<file path="src/rtl/color_vote_ctrl_if.sv">
// Pixel-stream handshake bundle between a pixel source and color_vote_ctrl.
// The source (master) holds a pixel and its frame markers until pix_ready completes the transfer.
interface color_vote_ctrl_if;
  logic       pix_valid;
  logic       pix_ready;
  logic [7:0] pix_r;
  logic [7:0] pix_g;
  logic [7:0] pix_b;
  logic       sof;
  logic       eof;

  modport master (
    output pix_valid, pix_r, pix_g, pix_b, sof, eof,
    input  pix_ready
  );

  modport slave (
    input  pix_valid, pix_r, pix_g, pix_b, sof, eof,
    output pix_ready
  );
endinterface

</file>
<file path="src/rtl/color_vote_ctrl.sv">
// Dominant-color frame voter: counts red/green/blue-dominant pixels per frame and elects a winner.
// A result reaches the display code only after it repeats over AGREE consecutive frames.
//
// state  | meaning
// IDLE   | waiting for a start-of-frame pixel; other pixels are dropped
// ACCUM  | counting pixels of the current frame until eof
// DECIDE | latch this frame's candidate from the channel counts
// HOLD   | update agreement tracking, maybe commit main, pulse frame_done
module color_vote_ctrl #(
  parameter int CW      = 20,
  parameter int MIN_PIX = 16,
  parameter int AGREE   = 3
) (
  input  logic                clk,
  input  logic                reset,
  color_vote_ctrl_if.slave    pix,
  output logic [1:0]          main,
  output logic                frame_done
);

  typedef enum logic [1:0] {IDLE, ACCUM, DECIDE, HOLD} state_t;

  localparam logic [CW-1:0] CNT_MAX = '1;
  localparam logic [2:0]    AGREE_N = 3'(AGREE);

  state_t          r_state, w_next;
  logic [CW-1:0]   r_cnt_r, r_cnt_g, r_cnt_b;
  logic [1:0]      r_cand, r_last_cand, r_main;
  logic [2:0]      r_agree;
  logic            r_frame_done;
  logic            w_ready, w_xfer;
  logic            w_is_r, w_is_g, w_is_b;
  logic [1:0]      w_cand;
  logic [2:0]      w_agree_next;

  function automatic logic [CW-1:0] sat_inc(input logic [CW-1:0] c);
    return (c == CNT_MAX) ? c : c + CW'(1);
  endfunction

  assign w_is_r = (pix.pix_r > pix.pix_g) && (pix.pix_r > pix.pix_b);
  assign w_is_g = (pix.pix_g > pix.pix_r) && (pix.pix_g > pix.pix_b);
  assign w_is_b = (pix.pix_b > pix.pix_r) && (pix.pix_b > pix.pix_g);
  assign w_xfer = pix.pix_valid && w_ready;

  always_comb begin
    w_next  = r_state;
    w_ready = 1'b0;
    case (r_state)
      IDLE: begin
        w_ready = !reset;
        if (w_xfer && pix.sof) w_next = pix.eof ? DECIDE : ACCUM;
      end
      ACCUM: begin
        w_ready = !reset;
        if (w_xfer && pix.eof) w_next = DECIDE;
      end
      DECIDE:  w_next = HOLD;
      HOLD:    w_next = IDLE;
      default: w_next = IDLE;
    endcase
  end

  // Strict majority over both other channels, and enough pixels, or the frame is blank.
  always_comb begin
    w_cand = 2'd3;
    if (r_cnt_r > r_cnt_g && r_cnt_r > r_cnt_b && 32'(r_cnt_r) >= 32'(MIN_PIX))
      w_cand = 2'd0;
    else if (r_cnt_g > r_cnt_r && r_cnt_g > r_cnt_b && 32'(r_cnt_g) >= 32'(MIN_PIX))
      w_cand = 2'd1;
    else if (r_cnt_b > r_cnt_r && r_cnt_b > r_cnt_g && 32'(r_cnt_b) >= 32'(MIN_PIX))
      w_cand = 2'd2;
  end

  always_comb begin
    w_agree_next = 3'd1;
    if (r_cand == r_last_cand)
      w_agree_next = (r_agree >= AGREE_N) ? AGREE_N : r_agree + 3'd1;
  end

  always_ff @(posedge clk) begin
    if (reset) begin
      r_state <= IDLE;
    end else begin
      r_state <= w_next;
    end
  end

  always_ff @(posedge clk) begin
    if (reset) begin
      r_cnt_r <= '0;
      r_cnt_g <= '0;
      r_cnt_b <= '0;
    end else if (w_xfer && pix.sof) begin
      r_cnt_r <= CW'(w_is_r);
      r_cnt_g <= CW'(w_is_g);
      r_cnt_b <= CW'(w_is_b);
    end else if (w_xfer && r_state == ACCUM) begin
      if (w_is_r) r_cnt_r <= sat_inc(r_cnt_r);
      if (w_is_g) r_cnt_g <= sat_inc(r_cnt_g);
      if (w_is_b) r_cnt_b <= sat_inc(r_cnt_b);
    end
  end

  always_ff @(posedge clk) begin
    if (reset) begin
      r_cand       <= 2'd3;
      r_last_cand  <= 2'd3;
      r_agree      <= 3'd0;
      r_main       <= 2'd3;
      r_frame_done <= 1'b0;
    end else begin
      r_frame_done <= 1'b0;
      if (r_state == DECIDE) r_cand <= w_cand;
      if (r_state == HOLD) begin
        r_last_cand  <= r_cand;
        r_agree      <= w_agree_next;
        r_frame_done <= 1'b1;
        if (w_agree_next == AGREE_N) r_main <= r_cand;
      end
    end
  end

  assign pix.pix_ready = w_ready;
  assign main          = r_main;
  assign frame_done    = r_frame_done;

endmodule

</file>
<file path="src/flat_wrapper.sv">
// flat-port wrapper written by rule: the top's interface ports become plain ports
module color_vote_ctrl_flat 
#(
  parameter int CW      = 20,
  parameter int MIN_PIX = 16,
  parameter int AGREE   = 3
)
  (clk, reset, main, frame_done, pix_pix_valid, pix_pix_r, pix_pix_g, pix_pix_b, pix_sof, pix_eof, pix_pix_ready);
  color_vote_ctrl_if pix_i ();
  input  logic clk;
  input  logic reset;
  output logic [1:0] main;
  output logic frame_done;
  input wire logic [$bits(pix_i.pix_valid)-1:0] pix_pix_valid;
  input wire logic [$bits(pix_i.pix_r)-1:0] pix_pix_r;
  input wire logic [$bits(pix_i.pix_g)-1:0] pix_pix_g;
  input wire logic [$bits(pix_i.pix_b)-1:0] pix_pix_b;
  input wire logic [$bits(pix_i.sof)-1:0] pix_sof;
  input wire logic [$bits(pix_i.eof)-1:0] pix_eof;
  output wire logic [$bits(pix_i.pix_ready)-1:0] pix_pix_ready;
  assign pix_i.pix_valid = pix_pix_valid;
  assign pix_i.pix_r = pix_pix_r;
  assign pix_i.pix_g = pix_pix_g;
  assign pix_i.pix_b = pix_pix_b;
  assign pix_i.sof = pix_sof;
  assign pix_i.eof = pix_eof;
  assign pix_pix_ready = pix_i.pix_ready;
  color_vote_ctrl #(.CW(CW), .MIN_PIX(MIN_PIX), .AGREE(AGREE)) u_core (.clk(clk), .reset(reset), .pix(pix_i), .main(main), .frame_done(frame_done));
endmodule
</file>
<file path="config.mk">
export PLATFORM = ihp-sg13g2
export DESIGN_NAME = color_vote_ctrl_flat
export DESIGN_NICKNAME = d
export VERILOG_FILES = /design/src/rtl/color_vote_ctrl_if.sv /design/src/rtl/color_vote_ctrl.sv /design/src/flat_wrapper.sv
export SDC_FILE = /design/constraint.sdc
export NUM_CORES = 1
export LEC_CHECK = 0
export ABC_AREA = 1
export BUFFER_PORTS_ARGS = -buffer_cell sg13g2_buf_4
export CORE_MARGIN = 24
export CORE_UTILIZATION = 55
export DETAILED_ROUTE_END_ITERATION = 10
export PLACE_DENSITY = 0.75
export SLEW_MARGIN = 10
export SYNTH_ARGS = -nofsm -noshare
export SYNTH_HDL_FRONTEND = slang
export SYNTH_SLANG_ARGS = --single-unit
</file>
<file path="constraint.sdc">
create_clock -name clk -period 2.5 [get_ports clk]
set_clock_uncertainty 0.15 [all_clocks]
set_input_delay 0 -clock clk [delete_from_list [all_inputs] [get_ports clk]]
set_output_delay 0 -clock clk [all_outputs]
set_load 0.05 [all_outputs]
</file>
Word-level counts from Yosys, hierarchy flattened
Cells that the tools add are included.
{ "word_totals": {"register_bits": 72, "input_bits": 29, "word_cells": 100, "output_inout_bits": 4} }
{ "op_classes": {"mux": 23, "n_eq_ne": 13, "order_cmp": 16, "add_sub_neg": 4, "bitwise_logic": 3, "reduce_logical": 29} }
{ "ops": {"columns": ["cell", "count"], "rows": [
  ["$gt 20x20->1", 6],
  ["$add 20x1->20 const B", 3],
  ["$eq 20x20->1 const B", 3],
  ["$ge 20x5->1 const B", 3],
  ["$gt 8x8->1", 6],
  ["$reduce_and 3->1", 6],
  ["$mux 1", 15],
  ["$logic_and 1x1->1", 13],
  ["$mux 2", 5],
  ["$ne 2x1->1 const B", 5],
  ["$pmux 2 s4", 1],
  ["$reduce_bool 2->1", 4],
  ["$mux 3", 2],
  ["$eq 2x2->1 const B", 2],
  ["$reduce_and 2->1", 2],
  ["$reduce_or 2->1", 2],
  ["$add 3x1->3 const B", 1],
  ["$eq 3x2->1 const B", 1],
  ["$ge 3x2->1 const B", 1],
  ["$not 1->1", 3],
  ["$eq 2x1->1 const B", 1],
  ["$eq 2x2->1", 1],
  ["$logic_not 2->1", 1],
  ["$logic_not 1->1", 1]
]} }

Logic depth before layout (Yosys ltp)
Gate-level depths: netlist (run 1).
{ "depth": {"word_depth": 7, "mapped_depth": 17, "mapped_depth_nobuf": 16} }

Worst setup path before layout (run 1)
No wires, ideal clock.
{ "synth_timing": {"path_kind": "reg-to-reg", "from": "reg u_core.r_cnt_b[0]", "to": "reg u_core.r_cnt_b[1]", "setup_ns": 0.120, "slack_ns": 0.786, "n_path_buf": 3, "path_stages_with_launch": 15, "arrival_ns": 1.444, "period_less_slack_ns": 1.714, "t_required_ns": 2.230, "cell_sequence": "dfrbpq_1 > buf_8 > nand2_2 > nor2b_2 > nand4_1 > nor3_2 > nand3_1 > nor3_2 > nand3_1 > nand2_2 > buf_8 > inv_8 > buf_16 > a21oi_1 > nor2_1"} }
{ "synth_via": {"elab_chain_len": 3, "elab_cells_between_ends": 4, "classes_between": "1 x add/sub; 1 x eq/ne; 1 x bitwise; 1 x reduce/logical"} }
{ "synth_lines": {"columns": ["element", "line_no", "rtl"], "rows": [
  ["start: declaration", "color_vote_ctrl.sv:27", "logic [CW-1:0] r_cnt_r, r_cnt_g, r_cnt_b;"],
  ["start signal: assignment", "color_vote_ctrl.sv:96", "r_cnt_b <= CW'(w_is_b);"],
  ["start signal: assignment", "color_vote_ctrl.sv:100", "if (w_is_b) r_cnt_b <= sat_inc(r_cnt_b);"],
  ["parallel branches: the longest is 3 deep, another holds $add 20x1->20", null, null]
]} }
Several ways; the timed one is not identified.
A chain may end at the register's enable or synchronous reset.

Final worst setup path (run 1)
{ "layout_timing": {"from": "reg u_core.r_cnt_b[0]", "to": "reg u_core.r_cnt_b[5]"} }
Same word-level chain as after synthesis.

==> flow_summary_export.csv, run 1 <==
group,metric,value,unit
placed_design,finalWeightedCongestion,0.5347,
cells_and_area,seq_area,3478,sq um
cells_and_area,multi_input_area,5810,sq um
sta,setup_slack,0.1948,ns
routing,dr_total_vias,5998,
grt,grt_max_degree,17,
routing,drtIter0Drc,384,
logic_synthesis,yosysTopAreaCell,"dfrbpq_1",
grt,grt_pass1_vias,5700,
clocking,insertion_delay,0.30,ns
floorplan,pin_count,33,
power_and_ir_drop,p_per_area,254.7,nW/um^2
sta,setup_viol,0,
routing,drtPass1Iterations,5,
clocking,cts_resized,0,
sta,fin_tns_setup,0,ns
sta,max_freq,433.8,MHz
logic_synthesis,synth_top_cells_by_area,"dfrbpq_1 33%, nor2_1 12%, nand2_1 9.6%, inv_1 6.8%, a21oi_1 6.3%",
power_and_ir_drop,totalPowerFinal,3079,uW
floorplan,num_tap_cells,0,
sta,finalHoldViolCount,0,
setup_path,crit_path_start_kind,"register",
setup_path,critical_path_class,"reg2reg",
sta,finalMaxSlewViolations,0,
clocking,clk_pin_slew,0.03,ns
sta,rsz0062_at_grt,"no",
logic_synthesis,ys_ff_latch,71,
clocking,cts_root_buf,"buf_8",
clocking,cts_tree,"done",
setup_path,crit_path_end_kind,"register",
setup_path,required,2.53,ns
cells_and_area,final_cell_count_no_fill,1031,
run_status,outcome,"finished, violations left",
clocking,cts_sinks,71,
sta,final.period_utilization,92.21,%
cells_and_area,layout.nets,1053,
clocking,htree_levels,4,
logic_synthesis,synth_top_area_share,32.70,%
floorplan,die_h,187.1,um
clocking,cts_buffers,17,
sta,drv_fanout,1,
routing,drc,0,
routing,wl,21590,um
placed_design,place_worst_setup_slack,0.2940,ns
power_and_ir_drop,p_leak,0.4720,uW
sta,relSlewSlack,86.41,%
logic_synthesis,ys_types,32,
cells_and_area,n_antenna_cell,0,
setup_path,crit_fanout,8,
floorplan,core,18880,sq um
logic_synthesis,avgSynthCellArea,11.46,sq um
placed_design,dp_cells,999,
grt,grt_pass1_wl,34280,um
hold_path,hp-class,"in2reg",
logic_synthesis,synth_cells,928,
grt,antenna_found_initial,0,
setup_path,max_stage_delay,0.28,ns
cells_and_area,area_growth,13.66,%
sta,worstMarginPinSlew,0.3406,ns
floorplan,start_util,56.35,%
grt,globalRouteOverflowTotal,0,
power_and_ir_drop,ir_worst_vdd,13.26,mV
clocking,cts_buffer_depth,2,
cells_and_area,stdcell_area,12090,sq um
sta,min_period,2.305,ns
placed_design,dpl_cell_area,11190,sq um
job,drv_cap,0,
routing,routedWlPerCell,20.94,um
logic_synthesis,synth_flop_cell,"dfrbpq_1",
cells_and_area,fillers,1073,
setup_path,cpMaxStageDelayCell,"nand4_1",
setup_path,critPathArrivalTime,2.33,ns
placed_design,port_buffers,32,
routing,vias_per_cell,5.818,
floorplan,die_width,187.1,um
cells_and_area,layout-drive-gt1-share,7.274,%
logic_synthesis,synth_area,10640,sq um
routing,antenna_left,0,
logic_synthesis,yosys_warnings,1,
grt,grt_use_total,8.541,%
logic_synthesis,ys_seq_area_share,32.70,%
placed_design,hpwl,16880,um
setup_path,crit_chain,"nand2_2 -> nor2b_2 -> nand4_1 -> nor3_2 -> nand3_1 -> nor3_2 -> nand3_1 -> nand2_2 -> buf_1 -> nor2b_1 -> nand2b_1 -> nor2_1",
run_status,violations,"max-fanout violations",
floorplan,die_area,35000,sq um
floorplan,rows,36,
-- power by group --
part,switching [uW],internal [uW],total [uW]
clock,415,967,1380
sequential,3.95,1530,1540
combinational,96.6,64.4,161
total,516,2560,3080
-- synthesized netlist by cell type (6+ instances only) --
master / count
xnor2_1: 12
nand3_1: 35
nand2b_1: 22
nor3_1: 31
nor3_2: 8
a22oi_1: 18
nor2_1: 174
buf_1: 30
buf_2: 12
nor2b_1: 25
o21ai_1: 60
dfrbpq_1: 71
a21oi_1: 74
nor4_1: 19
nand2_1: 140
inv_1: 133
and2_1: 6
nand4_1: 19
-- critical path: cells and delay by family (launching register included) --
family | cells | cell delay, ns
AND/OR/NAND/NOR | 11 | 1.57
buffers and inverters | 1 | 0.23
flip-flops | 1 | 0.24
-- cell families (layout without fill, tap and decap cells) --
kind of cell | after synthesis | count (layout) | synth area share (%)
AOI/OAI and AO/OA | 158 | 158 | 14.07
buffers and inverters | 188 | 221 | 12.62
and+or+nand+nor | 493 | 493 | 38.23
DFF | 71 | 71 | 32.70
xor gates and xnor gates | 17 | 17 | 2.320
other | 1 | 71 | 0.06823
-- area by class of cell --
class | count | area share, %
clock buffers | 17 | 6.197
clock inverters | 9 | 0.4052
inverters | 135 | 6.197
multi-input cells | 668 | 48.05
flip-flops and latches | 71 | 28.77
tie cells | 71 | 4.262
repair buffers | 60 | 6.122
-- sequential cells by signal (all words and copies together), names as in the netlist --
name / cells
u_core.r_state: 2
u_core.r_cand: 2
u_core.frame_done: 1
u_core.main: 2
u_core.r_cnt_g: 20
u_core.r_cnt_r: 20
u_core.r_agree: 2
u_core.r_last_cand: 2
u_core.r_cnt_b: 20
-- per-layer routing --
layer	vias to the layer above	track usage, %	wire (um)
Metal1	3148	-	-
Metal2	2624	20.65	10560
Metal3	205	13.96	9642
Metal4	21	0.1563	1175
Metal5	-	0.1328	216
-- layout by cell type (no fill, tap or decap), drive strengths merged --
| cell | instances |
|---|---|
| dfrbpq | 71 |
| nor4 | 19 |
| o21ai | 60 |
| nor2 | 177 |
| nand3 | 35 |
| a221oi | 2 |
| nor3 | 39 |
| buf | 71 |
| nand3b | 3 |
| nand2b | 22 |
| inv | 144 |
| and2 | 6 |
| xor2 | 5 |
| nand2 | 145 |
| a22oi | 18 |
| xnor2 | 12 |
| nand4 | 19 |
| tiehi | 71 |
| a21o | 1 |
| nor2b | 28 |
| dlygate4sd3 | 6 |
| a21oi | 77 |
-- path summary, 6_finish.rpt --
kind              cells after the start  slack [ns]         startpoint                 end
setup / recovery                     12        0.19  u_core.r_cnt_b[0]   u_core.r_cnt_b[5]
hold / removal                        7        0.09       pix_pix_g[0]  u_core.r_cnt_g[17]
setup reg to reg                     12        0.19  u_core.r_cnt_b[0]   u_core.r_cnt_b[5]
hold reg to reg                       2        0.15     u_core.main[1]      u_core.main[1]
-- per-stage QoR --
stage	hold WS, ns	utilization [%]
2_1_floorplan	-0.01684	-
3_3_place_gp	0.01233	59.30
3_5_place_dp	0.01248	59.30
4_1_cts	0.06503	64.05
5_1_grt	0.09776	64.05
6_report	0.08502	64.05
-- what timing repair did --
| action | 4_1_cts | 5_1_grt |
|---|---|---|
| hold buffers | 6 | 0 |
| hold endpoints to repair | 24 | 0 |
| setup buffers | 0 | 0 |
Power figures use the tool's default switching activity.
==> run 2, diff against run 1 <==
--- a/config.mk
+++ b/config.mk
@@ -9,6 +9,7 @@
 export BUFFER_PORTS_ARGS = -buffer_cell sg13g2_buf_4
 export CORE_MARGIN = 24
 export CORE_UTILIZATION = 55
+export CTS_BUF_LIST = sg13g2_buf_8 sg13g2_buf_16
 export DETAILED_ROUTE_END_ITERATION = 10
 export PLACE_DENSITY = 0.75
 export SLEW_MARGIN = 10
==> constraint.sdc (replaced) <==
create_clock -name clk -period 2.7 [get_ports clk]
set_clock_uncertainty 0.15 [all_clocks]
set_input_delay 0 -clock clk [delete_from_list [all_inputs] [get_ports clk]]
set_output_delay 0 -clock clk [all_outputs]
set_load 0.05 [all_outputs]
==> flow_summary_export.csv, run 2 (same netlist as run 1, synthesis figures left out) <==
group,metric,value,unit
run_status,outcome,"finished, violations left",
run_status,violations,"max-fanout violations",
setup_path,reg2reg_depth,12,
power_and_ir_drop,pwr-share-seq,49.8,%
setup_path,reg2reg_from,"u_core.r_cnt_b[1]",
hold_path,hp-class,"in2reg",
power_and_ir_drop,p_sw,480.7,uW
clocking,cts_tree,"done",
clocking,cts_resized,0,
routing,drtPass1Iterations,5,
floorplan,die_area,35000,sq um
routing,routedWlPerCell,20.71,um
placed_design,port_buffers,32,
grt,grt_use_total,8.549,%
sta,min_period,2.294,ns
setup_path,crit_start,"u_core.r_cnt_b[1]",
setup_path,crit_fanout,7,
grt,antenna_found_initial,0,
placed_design,dp_cells,997,
setup_path,critPathArrivalTime,2.32,ns
grt,grt_max_degree,17,
cells_and_area,layout-drive-gt1-share,7.087,%
cells_and_area,area_growth,13.51,%
sta,finalMaxSlewViolations,0,
sta,worstMarginPinSlew,0.4077,ns
routing,antenna_left,0,
setup_path,ff2ff_setup_slack,0.41,ns
routing,wl_metal2,10030,um
floorplan,core,18880,sq um
cells_and_area,n_antenna_cell,0,
routing,vias_per_cell,5.820,
cells_and_area,fillers,1083,
clocking,clk_pin_slew,0.03,ns
cells_and_area,layout_common_cells,"174 x nor2_1, 142 x inv_1, 140 x nand2_1, 74 x a21oi_1",
grt,grt_pass1_vias,5835,
clocking,htree_levels,4,
cells_and_area,final_cell_count_no_fill,1030,
clocking,cts_buffer_depth,2,
clocking,cts_buffers,17,
sta,finalHoldViolCount,0,
routing,dr_total_vias,5995,
power_and_ir_drop,ir_worst_vdd,9.525,mV
clocking,cts_root_buf,"buf_8",
power_and_ir_drop,swShare,16.85,%
clocking,cts-hold-fix-buffers,7,
routing,drtIter0Drc,379,
cells_and_area,layout.nets,1052,
job,drv_cap,0,
routing,wl,21340,um
sta,relSlewSlack,83.74,%
clocking,post-cts-setup-buffer-count,0,
hold_path,hp-start,"reset",
power_and_ir_drop,power.internal,2372,uW
setup_path,critical_path_class,"reg2reg",
setup_path,crit_path_start_kind,"register",
setup_path,crit_path_end_kind,"register",
hold_path,whs_path_depth,3,
floorplan,die_h,187.1,um
hold_path,whs_endpoint,"u_core.r_state[0]",
cells_and_area,top_regs,"u_core.r_cnt_b x20, u_core.r_cnt_g x20, u_core.r_cnt_r x20",
power_and_ir_drop,combPwrFrac,5.2,%
power_and_ir_drop,clkPwrFrac,45.0,%
sta,final.period_utilization,84.95,%
sta,max_freq,436.0,MHz
floorplan,rows,36,
routing,metal4_length,1616,um
setup_path,r2r_end,"u_core.r_cnt_b[5]",
setup_path,required,2.73,ns
cells_and_area,layout_commonest_cell,"nor2_1",
clocking,insertion_delay,0.30,ns
power_and_ir_drop,p_leak,0.4689,uW
clocking,cts_sinks,71,
floorplan,num_tap_cells,0,
sta,rsz0062_at_grt,"no",
floorplan,die_width,187.1,um
placed_design,finalWeightedCongestion,0.5280,
power_and_ir_drop,p_per_area,236.3,nW/um^2
sta,drv_fanout,1,
grt,grt_pass1_wl,34500,um
floorplan,start_util,56.35,%
routing,metal3_length,9640,um
sta,setup_viol,0,
sta,fin_tns_setup,0,ns
placed_design,hpwl,17130,um
grt,globalRouteOverflowTotal,0,
routing,drc,0,
floorplan,pin_count,33,
[run 2: cell count changes in the layout (fill, tap and decap cells not counted), sizes merged]
| cell | before | now |
|---|---|---|
| dlygate4sd3 | 6 | 7 |
| buf | 71 | 69 |
[run 2: layer usage]
metal   global-route usage, %  share of wire (%)  vias to the layer above
Metal5                      0               0.24                        -
Metal4                 0.7817                7.6                        7
Metal3                  14.00                 45                      234
Metal2                  20.18                 47                     2598
Metal1                      -                  -                     3156
[run 2: through the flow]
step	power [uW]	area [sq um]	hold WS, ns	setup WS, ns	utilization, %
after global routing	2941	12070	0.1010	0.2373	63.97
after floorplan	1523	11150	-0.01684	0.9857	-
after CTS	2878	12070	0.08339	0.4470	63.97
final	2854	12070	0.09526	0.4064	63.97
after detailed placement	1575	11160	0.01527	0.4769	59.13
after global placement	1574	11160	0.01478	0.5075	59.13
[run 2: cell type report]
cell class | count | area (sq um) | area share (%)
multi-input combinational | 668 | 5810 | 48.11
sequential | 71 | 3478 | 28.81
clock buffer | 17 | 749.3 | 6.206
inverter | 135 | 749.3 | 6.206
timing repair buffer | 59 | 723.9 | 5.996
tie | 71 | 515.3 | 4.267
clock inverter | 9 | 48.99 | 0.4057
[run 2: power by group through the flow]
stage	Clock (uW)	Sequential, uW	Combinational (uW)
CTS	1310	1420	147
finish	1280	1420	149
global route	1350	1420	168
detailed placement	0	1430	141
global placement	0	1430	141
floorplan	0	1430	91.0
[run 2: critical path, cell delays in order, from the launching register on]
cell and delay, ns:
dfrbpq_1 0.24, nand2_2 0.10, nor2b_2 0.08, nand4_1 0.30, nor3_2 0.20, nand3_1 0.19, nor3_2 0.18, nand3_1 0.16
nand2_2 0.15, buf_1 0.20, nor2b_1 0.08, nand2b_1 0.09, nor2_1 0.05
[run 2: worst max-delay path by stage]
stage,end,slack [ns],cells after the start
floorplan,u_core.r_cnt_b[1],0.99,14
global placement,u_core.r_cnt_b[5],0.51,12
detailed placement,u_core.r_cnt_g[4],0.48,13
CTS,u_core.r_cnt_b[5],0.45,12
global route,u_core.r_cnt_g[10],0.24,13
finish,u_core.r_cnt_b[5],0.41,12
==> run 3, diff against run 2 <==
==> constraint.sdc (replaced) <==
create_clock -name clk -period 2.3 [get_ports clk]
set_clock_uncertainty 0.15 [all_clocks]
set_input_delay 0 -clock clk [delete_from_list [all_inputs] [get_ports clk]]
set_output_delay 0 -clock clk [all_outputs]
set_load 0.05 [all_outputs]
==> flow_summary_export.csv, run 3 (same netlist as run 1, synthesis figures left out) <==
group,metric,value,unit
cells_and_area,layout.nets,1065,
sta,setup_viol,0,
sta,fin_tns_setup,0,ns
cells_and_area,n_antenna_cell,0,
sta,worstMarginPinSlew,0.3396,ns
clocking,cts_tree,"done",
power_and_ir_drop,p_per_area,274.4,nW/um^2
setup_path,critical_path_class,"reg2reg",
grt,grt_max_degree,17,
floorplan,die_width,187.1,um
floorplan,pin_count,33,
grt,use_metal2,20.67,%
grt,antenna_found_initial,0,
setup_path,crit_path_start_kind,"register",
sta,max_freq,477.4,MHz
sta,finalMaxSlewViolations,0,
sta,drv_fanout,1,
grt,grt_pass1_vias,5820,
cells_and_area,top_regs,"u_core.r_cnt_b x20, u_core.r_cnt_g x20, u_core.r_cnt_r x20",
grt,grt.busiest_layer,"Metal2",
job,drv_cap,0,
routing,dr_total_vias,5966,
routing,antenna_left,0,
cells_and_area,area_growth,14.63,%
run_status,violations,"max-fanout violations",
power_and_ir_drop,totalPowerFinal,3347,uW
placed_design,dp_cells,1007,
grt,use_metal3,14.20,%
placed_design,finalWeightedCongestion,0.5085,
floorplan,num_tap_cells,0,
sta,final.period_utilization,91.08,%
run_status,outcome,"finished, violations left",
placed_design,port_buffers,32,
setup_path,crit_start,"u_core.r_cnt_b[0]",
power_and_ir_drop,ir_worst_vdd,12.00,mV
routing,routedWlPerCell,20.82,um
cells_and_area,layout_common_cells,"174 x nor2_1, 142 x inv_1, 140 x nand2_1, 74 x a21oi_1",
cells_and_area,layout_commonest_cell,"nor2_1",
setup_path,critPathArrivalTime,2.11,ns
routing,wl,21720,um
clocking,cts_buffer_depth,2,
grt,globalRouteOverflowTotal,0,
clocking,insertion_delay,0.31,ns
clocking,cts_root_buf,"buf_8",
floorplan,die_area,35000,sq um
setup_path,crit_path_end_kind,"register",
sta,min_period,2.095,ns
sta,rsz0062_at_grt,"no",
clocking,cts_buffers,17,
hold_path,hp-start,"pix_pix_g[0]",
grt,gr-usage-metal4,0.3517,%
hold_path,hp-class,"in2reg",
clocking,htree_levels,4,
routing,vias_per_cell,5.720,
floorplan,start_util,56.35,%
cells_and_area,final_cell_count_no_fill,1043,
sta,relSlewSlack,86.45,%
cells_and_area,layout-drive-gt1-share,7.287,%
routing,drtIter0Drc,404,
floorplan,core,18880,sq um
routing,drc,0,
clocking,cts_sinks,71,
placed_design,hpwl,17380,um
power_and_ir_drop,p_leak,0.4703,uW
setup_path,crit_fanout,8,
setup_path,required,2.32,ns
grt,grt_use_total,8.621,%
setup_path,reg2reg_from,"u_core.r_cnt_b[0]",
sta,finalHoldViolCount,0,
cells_and_area,fillers,1045,
floorplan,die_h,187.1,um
sta,hold_ws,0.05236,ns
grt,grt_pass1_wl,34550,um
clocking,clk_pin_slew,0.03,ns
floorplan,rows,36,
routing,drtPass1Iterations,5,
## run 3: critical path, cell delays in order, from the launching register on
cell and delay [ns]:
dfrbpq_1 0.25, nand2_2 0.10, nor2b_2 0.10, nand4_1 0.20
nor3_2 0.17, nand3_1 0.16, nor3_2 0.17, nand3_1 0.14
nand2_2 0.16, buf_1 0.17, nor2b_1 0.07, nand2b_1 0.08
nor2_1 0.05
## run 3: final timing paths
| check | slack [ns] | end | depth (start not counted) |
|---|---|---|---|
| hold reg to reg | 0.15 | u_core.main[0] | 2 |
| hold / removal | 0.05 | u_core.r_cnt_g[17] | 7 |
| setup / recovery | 0.21 | u_core.r_cnt_b[5] | 12 |
| setup reg to reg | 0.21 | u_core.r_cnt_b[5] | 12 |
## run 3: area by class of cell
cell class / count / area (sq um) / share of cell area, %
multi-input combinational: 668 / 5810 / 47.64
sequential: 71 / 3478 / 28.52
timing repair buffer: 72 / 843.7 / 6.919
clock buffer: 17 / 749.3 / 6.145
inverter: 135 / 749.3 / 6.145
tie: 71 / 515.3 / 4.226
clock inverter: 9 / 48.99 / 0.4017
## run 3: report_power, final
| part | internal (uW) | total, uW | switching, uW |
|---|---|---|---|
| logic | 70.9 | 178 | 107 |
| clock network | 1050 | 1500 | 448 |
| registers | 1660 | 1670 | 3.44 |
| total | 2790 | 3350 | 558 |
## run 3: through the flow
stage	area (sq um)	setup WS (ns)	util, %
global placement	11260	0.1950	59.65
floorplan	11150	0.5857	-
finish	12190	0.2052	64.60
CTS	12170	0.1833	64.48
global route	12190	0.02666	64.60
detailed placement	11260	0.1972	59.65
## run 3: what timing repair did
| action | CTS | global route |
|---|---|---|
| hold endpoints to repair | 22 | 0 |
| hold buffers | 7 | 0 |
| endpoints found under the setup margin | 0 | 5 |
| gates resized for setup | 0 | 0 |
| setup buffers | 0 | 3 |
## run 3: layer usage
metal	wire length (um)	vias to the layer above
Metal5	7	-
Metal3	9792	151
Metal4	835	2
Metal2	11080	2638
Metal1	-	3175
